**src/rtl/lcd_bus_arbiter_if.sv**
```systemverilog
// Requester handshakes plus the LCD pin bundle shared between the two
// byte-stream requesters and the arbiter.
interface lcd_arb_if;
  logic       req0_valid, req0_rs, req0_lock, req0_ready;
  logic [7:0] req0_data;
  logic       req1_valid, req1_rs, req1_lock, req1_ready;
  logic [7:0] req1_data;
  logic       lcd_rs, lcd_rw, lcd_en;
  logic [7:0] lcd_data;
  logic [1:0] grant;
  logic       busy;

  modport master (
    output req0_valid, req0_rs, req0_data, req0_lock,
    output req1_valid, req1_rs, req1_data, req1_lock,
    input  req0_ready, req1_ready,
    input  lcd_rs, lcd_rw, lcd_en, lcd_data, grant, busy
  );

  modport slave (
    input  req0_valid, req0_rs, req0_data, req0_lock,
    input  req1_valid, req1_rs, req1_data, req1_lock,
    output req0_ready, req1_ready,
    output lcd_rs, lcd_rw, lcd_en, lcd_data, grant, busy
  );
endinterface

```
**src/rtl/lcd_bus_arbiter.sv**
```systemverilog
// Two-requester HD44780 bus arbiter with timed enable strobe and per-transaction lock.
// Build option: LCD_ARB_FIXED_PRIORITY_EN selects fixed req0 priority instead of round-robin.
module lcd_bus_arbiter #(
  parameter int SETUP_CYCLES = 4,
  parameter int PULSE_CYCLES = 25,
  parameter int EXEC_CYCLES  = 2500,
  parameter int CLEAR_CYCLES = 100000
) (
  input logic     clk,
  input logic     reset,
  lcd_arb_if.slave bus
);
  typedef enum logic [1:0] {IDLE, SETUP, PULSE, WAIT} state_t;

  localparam int M1   = (SETUP_CYCLES > PULSE_CYCLES) ? SETUP_CYCLES : PULSE_CYCLES;
  localparam int M2   = (EXEC_CYCLES > CLEAR_CYCLES) ? EXEC_CYCLES : CLEAR_CYCLES;
  localparam int MAXC = (M1 > M2) ? M1 : M2;
  localparam int CW   = $clog2(MAXC + 1);

  state_t        state_q, state_d;
  logic [CW-1:0] cnt_q, cnt_d;
  logic          lcd_rs_q, lcd_rs_d;
  logic [7:0]    lcd_data_q, lcd_data_d;
  logic [1:0]    grant_q, grant_d;
  logic          lock_q, lock_d;

  logic elig0, elig1, win1, rdy0, rdy1, is_clear;

  // Under lock only the current owner (grant_q) stays eligible; otherwise
  // grant_q doubles as the round-robin pointer (00 after reset -> req0 first).
  always_comb begin
    elig0 = bus.req0_valid && (!lock_q || grant_q[0]);
    elig1 = bus.req1_valid && (!lock_q || grant_q[1]);
`ifdef LCD_ARB_FIXED_PRIORITY_EN
    win1  = elig1 && !elig0;
`else
    win1  = elig1 && (!elig0 || grant_q[0]);
`endif
    rdy0  = (state_q == IDLE) && elig0 && !win1 && !reset;
    rdy1  = (state_q == IDLE) && win1 && !reset;
  end

  assign is_clear = !lcd_rs_q &&
                    (lcd_data_q == 8'h01 || lcd_data_q == 8'h02 || lcd_data_q == 8'h03);

  always_comb begin
    state_d    = state_q;
    cnt_d      = cnt_q;
    lcd_rs_d   = lcd_rs_q;
    lcd_data_d = lcd_data_q;
    grant_d    = grant_q;
    lock_d     = lock_q;
    unique case (state_q)
      IDLE: if (rdy0 || rdy1) begin
        lcd_rs_d   = win1 ? bus.req1_rs   : bus.req0_rs;
        lcd_data_d = win1 ? bus.req1_data : bus.req0_data;
        lock_d     = win1 ? bus.req1_lock : bus.req0_lock;
        grant_d    = win1 ? 2'b10 : 2'b01;
        cnt_d      = CW'(SETUP_CYCLES - 1);
        state_d    = SETUP;
      end
      SETUP: if (cnt_q == '0) begin
        cnt_d   = CW'(PULSE_CYCLES - 1);
        state_d = PULSE;
      end else cnt_d = cnt_q - 1'b1;
      PULSE: if (cnt_q == '0) begin
        cnt_d   = is_clear ? CW'(CLEAR_CYCLES - 1) : CW'(EXEC_CYCLES - 1);
        state_d = WAIT;
      end else cnt_d = cnt_q - 1'b1;
      WAIT: if (cnt_q == '0) state_d = IDLE;
            else cnt_d = cnt_q - 1'b1;
      default: state_d = IDLE;
    endcase
  end

  always_ff @(posedge clk or posedge reset) begin
    if (reset) begin
      state_q    <= IDLE;
      cnt_q      <= '0;
      lcd_rs_q   <= 1'b0;
      lcd_data_q <= 8'h00;
      grant_q    <= 2'b00;
      lock_q     <= 1'b0;
    end else begin
      state_q    <= state_d;
      cnt_q      <= cnt_d;
      lcd_rs_q   <= lcd_rs_d;
      lcd_data_q <= lcd_data_d;
      grant_q    <= grant_d;
      lock_q     <= lock_d;
    end
  end

  // lcd_en comes straight off the state flop so an async reset drops it at once.
  assign bus.req0_ready = rdy0;
  assign bus.req1_ready = rdy1;
  assign bus.lcd_rs     = lcd_rs_q;
  assign bus.lcd_rw     = 1'b0;
  assign bus.lcd_en     = (state_q == PULSE);
  assign bus.lcd_data   = lcd_data_q;
  assign bus.grant      = grant_q;
  assign bus.busy       = (state_q != IDLE);
endmodule

```
**src/flat_wrapper.sv**
```systemverilog
// flat-port wrapper written by rule: the top's interface ports become plain ports
module lcd_bus_arbiter_flat 
#(
  parameter int SETUP_CYCLES = 4,
  parameter int PULSE_CYCLES = 25,
  parameter int EXEC_CYCLES  = 2500,
  parameter int CLEAR_CYCLES = 100000
)
  (clk, reset, bus_req0_valid, bus_req0_rs, bus_req0_data, bus_req0_lock, bus_req1_valid, bus_req1_rs, bus_req1_data, bus_req1_lock, bus_req0_ready, bus_req1_ready, bus_lcd_rs, bus_lcd_rw, bus_lcd_en, bus_lcd_data, bus_grant, bus_busy);
  lcd_arb_if bus_i ();
  input logic clk;
  input logic reset;
  input wire logic [$bits(bus_i.req0_valid)-1:0] bus_req0_valid;
  input wire logic [$bits(bus_i.req0_rs)-1:0] bus_req0_rs;
  input wire logic [$bits(bus_i.req0_data)-1:0] bus_req0_data;
  input wire logic [$bits(bus_i.req0_lock)-1:0] bus_req0_lock;
  input wire logic [$bits(bus_i.req1_valid)-1:0] bus_req1_valid;
  input wire logic [$bits(bus_i.req1_rs)-1:0] bus_req1_rs;
  input wire logic [$bits(bus_i.req1_data)-1:0] bus_req1_data;
  input wire logic [$bits(bus_i.req1_lock)-1:0] bus_req1_lock;
  output wire logic [$bits(bus_i.req0_ready)-1:0] bus_req0_ready;
  output wire logic [$bits(bus_i.req1_ready)-1:0] bus_req1_ready;
  output wire logic [$bits(bus_i.lcd_rs)-1:0] bus_lcd_rs;
  output wire logic [$bits(bus_i.lcd_rw)-1:0] bus_lcd_rw;
  output wire logic [$bits(bus_i.lcd_en)-1:0] bus_lcd_en;
  output wire logic [$bits(bus_i.lcd_data)-1:0] bus_lcd_data;
  output wire logic [$bits(bus_i.grant)-1:0] bus_grant;
  output wire logic [$bits(bus_i.busy)-1:0] bus_busy;
  assign bus_i.req0_valid = bus_req0_valid;
  assign bus_i.req0_rs = bus_req0_rs;
  assign bus_i.req0_data = bus_req0_data;
  assign bus_i.req0_lock = bus_req0_lock;
  assign bus_i.req1_valid = bus_req1_valid;
  assign bus_i.req1_rs = bus_req1_rs;
  assign bus_i.req1_data = bus_req1_data;
  assign bus_i.req1_lock = bus_req1_lock;
  assign bus_req0_ready = bus_i.req0_ready;
  assign bus_req1_ready = bus_i.req1_ready;
  assign bus_lcd_rs = bus_i.lcd_rs;
  assign bus_lcd_rw = bus_i.lcd_rw;
  assign bus_lcd_en = bus_i.lcd_en;
  assign bus_lcd_data = bus_i.lcd_data;
  assign bus_grant = bus_i.grant;
  assign bus_busy = bus_i.busy;
  lcd_bus_arbiter #(.SETUP_CYCLES(SETUP_CYCLES), .PULSE_CYCLES(PULSE_CYCLES), .EXEC_CYCLES(EXEC_CYCLES), .CLEAR_CYCLES(CLEAR_CYCLES)) u_core (.clk(clk), .reset(reset), .bus(bus_i));
endmodule
```
**config.mk**
```make
export PLATFORM = asap7
export DESIGN_NAME = lcd_bus_arbiter_flat
export DESIGN_NICKNAME = d
export VERILOG_FILES = /design/src/rtl/lcd_bus_arbiter_if.sv /design/src/rtl/lcd_bus_arbiter.sv /design/src/flat_wrapper.sv
export SDC_FILE = /design/constraint.sdc
export NUM_CORES = 1
export LEC_CHECK = 0
export ABC_AREA = 1
export BUFFER_PORTS_ARGS = -buffer_cell BUFx2_ASAP7_75t_R
export CAP_MARGIN = 30
export CORE_MARGIN = 0.5
export CORE_UTILIZATION = 45
export CORNER = BC
export DETAILED_ROUTE_END_ITERATION = 6
export GPL_TIMING_DRIVEN = 0
export PLACE_DENSITY = 0.67
export SYNTH_ARGS = -nofsm -noshare
export SYNTH_HDL_FRONTEND = slang
export SYNTH_SLANG_ARGS = --single-unit
```
**constraint.sdc**
```tcl
# times in ps, capacitances in fF
create_clock -name clk -period 444 [get_ports clk]
set_input_delay 66.6 -clock clk [delete_from_list [all_inputs] [get_ports clk]]
set_output_delay 66.6 -clock clk [all_outputs]
set_load 1 [all_outputs]
```
==> metrics.yaml, run 1 <==
status: "finished, final reports clean"
wl_m4_um: 37
cts_max_path_buffers: 2
fp-row-count: 31
dpl_cell_area_um2: 38.6
start_kind: "input port"
seq_area_um2: 11.8
synth_ff_type: "DFFASRHQNx1"
dp_hpwl_um: 440
path_clk_slew_ps: 22
cellPowerDensity_nw_per_um2: 4290
core_um2: 70.5
diodes: 0
nets: 347
io_pins: 40
grt_setup_unrepaired: "no"
grt_usage: 0.0837
mostFrequentLayoutCell: "BUFx2"
gp_congestion: 0.524
initial_utilization: 0.460
synth_cell_type_count: 30
internal-power_w: 0.000126
drv_cap: 0
synthArstFlopShare: 1.00
seq_power_share: 0.485
min_period_ps: 307
fillers: 434
fin_skew_ps: 3.24
holdBufCountCts: 0
drc: 0
vias: 2220
slew_headroom: 0.673
swShare: 0.256
grt_overflow: 0
stdcell_area_um2: 39.4
ant_nets: 0
fin_setup_tns_ps: 0
yosysSeqAreaShare: 0.362
firstDrtPassIters: 2
clock-root-buffer: "BUFx2"
grt_pass1_vias: 2168
synthCells: 247
power_w: 0.000169
multi_input_area_um2: 18.6
m2Wirelength_um: 227
area_delta_synth_final_pct: 21.3
drtIter0Drc: 41
max_freq_ghz: 3.25
io_buffers: 38
ys_seq_elements: 31
critPathMaxFanout: 18
cts_max_level: 2
drt-total-wl_um: 556
yosysWarnings: 1
vdd_drop_max_v: 0.00116
switching_power_w: 0.0000432
min_path_type: "in2reg"
dieArea_um2: 90.1
grt_max_degree: 19
endpoint_kind: "output pin"
period_share: 0.692
routed-wl-m3_um: 278
postCtsSetupRepairBufs: 0
required_ps: 377
syn_avg_cell_area_um2: 0.131
synth_area_um2: 32.4
die_w_um: 9.49
drive_gt1_frac: 0.284
p_leak_nw: 24.9
cp.arrival_ps: 241
cts-resized-gates: 0
setup_viol_count_final: 0
die_h_um: 9.49
final-hold-violation-count: 0
cts_buffers: 5
grt_pass1_wl_um: 952
clkPwrFrac: 0.441
drv_slew: 0
clk_latency_ps: 37
viasPerCell: 5.75
mostFrequentLayoutCells: "BUFx2 (45), NAND2x1 (38), DFFASRHQNx1 (31), TIEHIx1 (31), NOR2x1 (28)"
clock-sinks: 31
crit_type: "in2out"
routedWlPerCell_um: 1.44
cts_tree: "built"
worst_pin_slew_ps: 105
pwr-share-comb: 0.074
## power groups by stage
stage,Combinational [W],Clock (W),Sequential [W]
floorplan,0.00000635,0,0.0000847
CTS,0.0000125,0.0000764,0.0000818
finish,0.0000125,0.0000744,0.0000818
global route,0.0000133,0.0000790,0.0000818
detailed placement,0.0000125,0,0.0000845
global placement,0.0000116,0,0.0000848
## per-stage QoR
stage,hold slack (ps),instances,worst slack [ps],util
after floorplan,43.2,277,146,-
after global placement,45.5,377,96.9,0.544
after detailed placement,45.8,378,120,0.547
after CTS,40.2,386,139,0.558
after global routing,39.0,386,130,0.558
final,41.2,386,137,0.558
## cell usage after synthesis (2+ instances only)
cell / count / area share
OAI21x1: 10 / 0.036
NAND2x2: 3 / 0.013
NAND3x1: 5 / 0.025
DFFASRHQNx1: 31 / 0.36
AND3x1: 13 / 0.035
AND2x2: 14 / 0.038
INVx2: 2 / 0.0036
XOR2x2: 6 / 0.030
INVx1: 27 / 0.036
AND4x1: 3 / 0.0094
NOR2x2: 2 / 0.0090
BUFx3: 2 / 0.0054
AOI21x1: 16 / 0.058
XNOR2x2: 5 / 0.025
OA21x2: 2 / 0.0063
NAND2x1: 38 / 0.10
AO221x1: 2 / 0.0090
NOR2x1: 28 / 0.076
AO21x1: 26 / 0.070
AND2x4: 2 / 0.0090
## final cells by class
type / count / area share
plain buffers: 6 / 0.0189
clock buffers: 8 / 0.0200
inverters: 29 / 0.0330
multi-input cells: 179 / 0.472
flip-flops and latches: 31 / 0.299
well taps: 62 / 0.0459
tie cells: 32 / 0.0356
repair buffers: 39 / 0.0763
## layer usage
metal,GRT usage,up-vias,share of wire
M4,0.0276,18,0.067
M2,0.192,1198,0.41
M5,0.0196,0,0.022
M7,0,-,0
M3,0.168,94,0.50
M1,-,910,-
M6,0,0,0
## path summary, 6_finish.rpt
path                                      start                      to  cells after the start  slack [ps]
max in group asynchronous                 reset  u_core.bus.lcd_data[4]                      3         330
worst max register to register  u_core.cnt_q[0]         u_core.cnt_q[3]                      9         200
min in group asynchronous                 reset         u_core.cnt_q[4]                      2          50
worst max-delay path                      reset          bus_req0_ready                      7         137
worst min-delay path                bus_req1_rs       u_core.bus.lcd_rs                      2          41
worst min register to register  u_core.cnt_q[7]         u_core.cnt_q[7]                      1          47
## sequential cells by signal, indices dropped and copies added (netlist names)
register / count
u_core.state_q: 2
u_core.bus.grant: 2
u_core.bus.lcd_data: 8
u_core.lock_q: 1
u_core.bus.lcd_rs: 1
u_core.cnt_q: 17
## kinds of logic (layout without fill, tap and decap cells)
family                    Yosys count  in the layout  share of synthesized area
and+or+nand+nor                   111            111                      0.334
AOI/OAI and AO/OA                  57             57                      0.183
buffers and inverters              35             82                     0.0629
DFF                                31             31                      0.362
xor gates and xnor gates           11             11                     0.0544
other                               2             32                    0.00270
## worst max-delay path, cell delays in order
cell and delay [ps]:
BUFx2 10, INVx1 38, BUFx12 41, AND3x4 22, NAND2x1 20, NOR2x1 19
BUFx2 19
No activity file was read; power rests on OpenSTA's default activity.
==> run 2: changes to the inputs <==
Settings changed: PLACE_DENSITY 0.67 to 0.7.
Clock period 444 ps to 270 ps, I/O delays scaled along.
==> metrics.yaml, run 2 (same netlist as run 1, synthesis figures left out) <==
max_freq_ghz: 4.03
vdd_drop_max_v: 0.00189
busiest_layer: "M2"
diodes: 0
dieArea_um2: 90.1
nets: 346
reg2reg_to: "u_core.cnt_q[3]"
postCtsSetupRepairBufs: 0
cts-resized-gates: 0
grt_pass1_vias: 2164
mostFrequentLayoutCells: "BUFx2 (46), NAND2x1 (38), DFFASRHQNx1 (31), TIEHIx1 (31), NOR2x1 (28)"
vias: 2190
drv_slew: 0
die_h_um: 9.49
firstDrtPassIters: 3
grt_pass1_wl_um: 929
clk_latency_ps: 37
routedWlPerCell_um: 1.43
hold_start: "bus_req1_lock"
die_w_um: 9.49
setup_viol_count_final: 0
dp_hpwl_um: 438
holdBufCountCts: 0
grtUsagem3: 0.160
p_leak_nw: 24.6
cts_max_path_buffers: 2
largest-register: "u_core.cnt_q"
grt_usage: 0.0820
cts_max_level: 2
largest_reg_flops: 17
min_path_type: "in2reg"
initial_utilization: 0.460
path_clk_slew_ps: 22
hold_slack_ps: 14.6
status: "finished, final reports clean"
fin_skew_ps: 3.31
min_period_ps: 248
io_buffers: 38
cts_buffers: 5
viasPerCell: 5.69
cellPowerDensity_nw_per_um2: 6970
mostFrequentLayoutCell: "BUFx2"
fp-row-count: 31
grt_overflow: 0
drive_gt1_frac: 0.285
drc: 0
clock-root-buffer: "BUFx2"
fin_setup_tns_ps: 0
reg2reg_from: "u_core.cnt_q[0]"
drv_cap: 0
cp.arrival_ps: 272
period_share: 0.919
cts_tree: "built"
start_kind: "register"
final-hold-violation-count: 0
rr_worst_depth: 9
gr-usage-m2: 0.189
slew_headroom: 0.669
endpoint_kind: "register"
critPathMaxFanout: 10
globalRoutem4Util: 0.0313
grt_max_degree: 33
crit_type: "reg2reg"
drt-total-wl_um: 550
ff2ff_setup_slack_ps: 22
hold_depth: 2
fillers: 413
io_pins: 40
worst_pin_slew_ps: 106
core_um2: 70.5
ant_nets: 0
worstHoldEndpoint: "u_core.lock_q"
drtIter0Drc: 32
gp_congestion: 0.535
area_delta_synth_final_pct: 20.5
clock-sinks: 31
required_ps: 294
grt_setup_unrepaired: "no"
-- run 2: per-stage QoR --
step	util	setup WS, ps	instance area [µm²]	total power, W	instances
finish	0.554	21.8	39.1	0.000273	385
global route	0.554	10.3	39.1	0.000280	385
detailed placement	0.544	0.724	38.3	0.000158	377
floorplan	-	39.0	33.8	0.000149	277
global placement	0.544	1.69	38.3	0.000158	377
CTS	0.554	21.7	39.1	0.000274	385
-- run 2: worst max path at each step --
stage / from / to / cells past startpoint
6_report: u_core.cnt_q[0] / u_core.cnt_q[3] / 9
5_1_grt: u_core.cnt_q[0] / u_core.cnt_q[3] / 9
4_1_cts: u_core.cnt_q[0] / u_core.cnt_q[3] / 9
3_5_place_dp: reset / u_core.cnt_q[3] / 9
3_3_place_gp: reset / u_core.cnt_q[3] / 9
2_1_floorplan: reset / u_core.cnt_q[10] / 8
-- run 2: per-layer routing --
metal / part of all wire / vias up / wire [µm]
M4: 0.076 / 17 / 42
M7: 0 / - / 0
M3: 0.49 / 102 / 271
M2: 0.41 / 1163 / 224
M1: - / 908 / -
M5: 0.020 / 0 / 11
M6: 0 / 0 / 0
-- run 2: cell type report --
class	instances	area, µm²	share of cell area
well taps	62	1.81	0.0463
repair buffers	38	2.77	0.0709
flip-flops and latches	31	11.8	0.301
tie cells	32	1.40	0.0358
inverters	29	1.31	0.0336
plain buffers	6	0.744	0.0190
clock buffers	8	0.744	0.0190
multi-input cells	179	18.6	0.475
-- run 2: worst max-delay path, cell delays in order, from the launching register on --
cell and delay (ps):
DFFASRHQNx1 61, NAND2x2 23, NOR2x2 20, NAND2x2 20, NOR2x2 20, NAND3x2 19
NAND2x2 20, INVx1 24, OAI21x1 13, NAND2x1 9
-- run 2: report_power, final --
group | switching, W | total, W | internal, W | leakage [nW]
Clock | 0.0000596 | 0.000119 | 0.0000591 | 0.533
Sequential | 0 | 0.000135 | 0.000135 | 3.83
Combinational | 0.0000111 | 0.0000192 | 0.00000805 | 20.3
Total | 0.0000707 | 0.000273 | 0.000202 | 24.6
==> run 3: changes to the inputs <==
Settings changed: BUFFER_PORTS_ARGS -buffer_cell BUFx2_ASAP7_75t_R to unset, CAP_MARGIN 30 to unset, CORE_ASPECT_RATIO set to 1.4, DONT_BUFFER_PORTS set to 1, PLACE_DENSITY 0.7 to unset.
==> metrics.yaml, run 3 (same netlist as run 1, synthesis figures left out) <==
ant_nets: 0
switching_power_w: 0.0000695
drive_gt1_frac: 0.195
core_um2: 71.2
cts_max_path_buffers: 2
worstHoldEndpoint: "u_core.bus.lcd_rs"
grt_max_degree: 33
hold_start: "bus_req1_rs"
swShare: 0.258
drtIter0Drc: 19
cts_max_level: 2
clk_latency_ps: 39
mostFrequentLayoutCell: "NAND2x1"
reg2reg_to: "u_core.cnt_q[3]"
crit_type: "reg2reg"
postCtsSetupRepairBufs: 0
drv_slew: 0
final_core_util: 0.518
nets: 310
clock-sinks: 31
status: "finished, final reports clean"
largest-register: "u_core.cnt_q"
cts_buffers: 5
clock-root-buffer: "BUFx2"
pre_cts_slack_ps: 8.23
stdcell_area_um2: 36.9
fin_setup_tns_ps: 0
cp.arrival_ps: 270
min_path_type: "in2reg"
grt_overflow: 0
reg2reg_from: "u_core.cnt_q[0]"
clkPwrFrac: 0.457
cpMostUsedCell: "NAND2x2"
final-hold-violation-count: 0
firstDrtPassIters: 4
crit_slowest_cell: "DFFASRHQNx1"
internal-power_w: 0.000200
initial_utilization: 0.456
fin_ws_ps: 24.9
fin_skew_ps: 4.28
pwr-share-comb: 0.044
vdd_drop_max_v: 0.00237
max_freq_ghz: 4.08
routed-wl-m3_um: 304
grt_pass1_vias: 2017
dp_hpwl_um: 432
drv_cap: 0
setup_viol_count_final: 0
vias: 2073
wl_m4_um: 27
m2Wirelength_um: 205
cts_tree: "built"
hold_depth: 1
worst_pin_slew_ps: 108
fp-row-count: 37
die_h_um: 11.0
die_w_um: 8.18
cellPowerDensity_nw_per_um2: 7320
path_clk_slew_ps: 20
required_ps: 295
largest_reg_flops: 17
drt-total-wl_um: 557
period_share: 0.908
drc: 0
dpl_cell_area_um2: 35.9
grt_setup_unrepaired: "no"
io_pins: 40
rr_worst_depth: 9
routedWlPerCell_um: 1.54
dieArea_um2: 90.3
io_buffers: 0
critPathMaxFanout: 10
viasPerCell: 5.74
seq_power_share: 0.499
grt_pass1_wl_um: 905
gp_congestion: 0.543
critPathMaxStageDelay_ps: 60
ff2ff_setup_slack_ps: 25
path_cells: "NAND2x2 -> NOR2x2 -> NAND2x2 -> NOR2x2 -> NAND3x2 -> NAND2x2 -> INVx1 -> OAI21x1 -> NAND2x1"
diodes: 0
slew_headroom: 0.662
topRoutingLayerUsed: "M5"
area_delta_synth_final_pct: 13.6
grt_usage: 0.0812
endpoint_kind: "register"
p_leak_nw: 22.4
min_period_ps: 245
mostFrequentLayoutCells: "NAND2x1 (38), DFFASRHQNx1 (31), TIEHIx1 (31)"
start_kind: "register"
==> run 3: cell count changes in the layout (fill, tap and decap cells not counted) <==
cell	delta
BUFx2	-37
BUFx8	+2
BUFx12	-1
==> run 3: worst max path at each step <==
| stage | start | end | cells past startpoint |
|---|---|---|---|
| after global placement | reset | u_core.cnt_q[3] | 8 |
| after global routing | u_core.cnt_q[0] | u_core.cnt_q[3] | 9 |
| after CTS | u_core.cnt_q[0] | u_core.cnt_q[3] | 9 |
| after floorplan | reset | u_core.cnt_q[10] | 8 |
| after detailed placement | reset | u_core.cnt_q[3] | 8 |
| final | u_core.cnt_q[0] | u_core.cnt_q[3] | 9 |
==> run 3: worst max-delay path: cells and delay by family, from the launching register on <==
kind / cells / cell delay [ps]
simple gates: 7 / 130
buf+inv: 1 / 24
compound gates: 1 / 13
flops: 1 / 60
==> run 3: metrics by stage <==
step | power [W] | std cells | hold WS (ps)
floorplan | 0.000149 | 277 | 43.2
global placement | 0.000150 | 351 | 45.2
detailed placement | 0.000150 | 351 | 45.6
CTS | 0.000272 | 360 | 2.42
global route | 0.000279 | 361 | 0.466
finish | 0.000270 | 361 | 4.04
==> run 3: area by class of cell <==
| type | instances | area, µm² |
|---|---|---|
| fill | 416 | 34.4 |
| multi-input combinational | 179 | 18.6 |
| sequential | 31 | 11.8 |
| tap | 74 | 2.16 |
| tie | 32 | 1.40 |
| inverter | 29 | 1.31 |
| clock buffer | 8 | 0.787 |
| buffer | 6 | 0.744 |
| timing repair buffer | 2 | 0.146 |
==> run 3: what timing repair did <==
item	CTS	global route
hold buffers	1	1
endpoints found under the hold margin	1	1
resized for setup	0	0
==> run 3: power groups by stage <==
stage               Sequential (W)  Combinational (W)  Clock, W
global route              0.000135          0.0000129  0.000132
CTS                       0.000135          0.0000116  0.000126
global placement          0.000139          0.0000113         0
finish                    0.000135          0.0000119  0.000123
detailed placement        0.000139          0.0000113         0
floorplan                 0.000139          0.0000104         0
==> run 3: metal layers <==
metal | GRT usage | vias to the layer above
M2 | 0.155 | 1147
M4 | 0.0257 | 22
M6 | 0 | 0
M7 | 0 | -
M5 | 0.0315 | 0
M3 | 0.182 | 68
M1 | - | 836
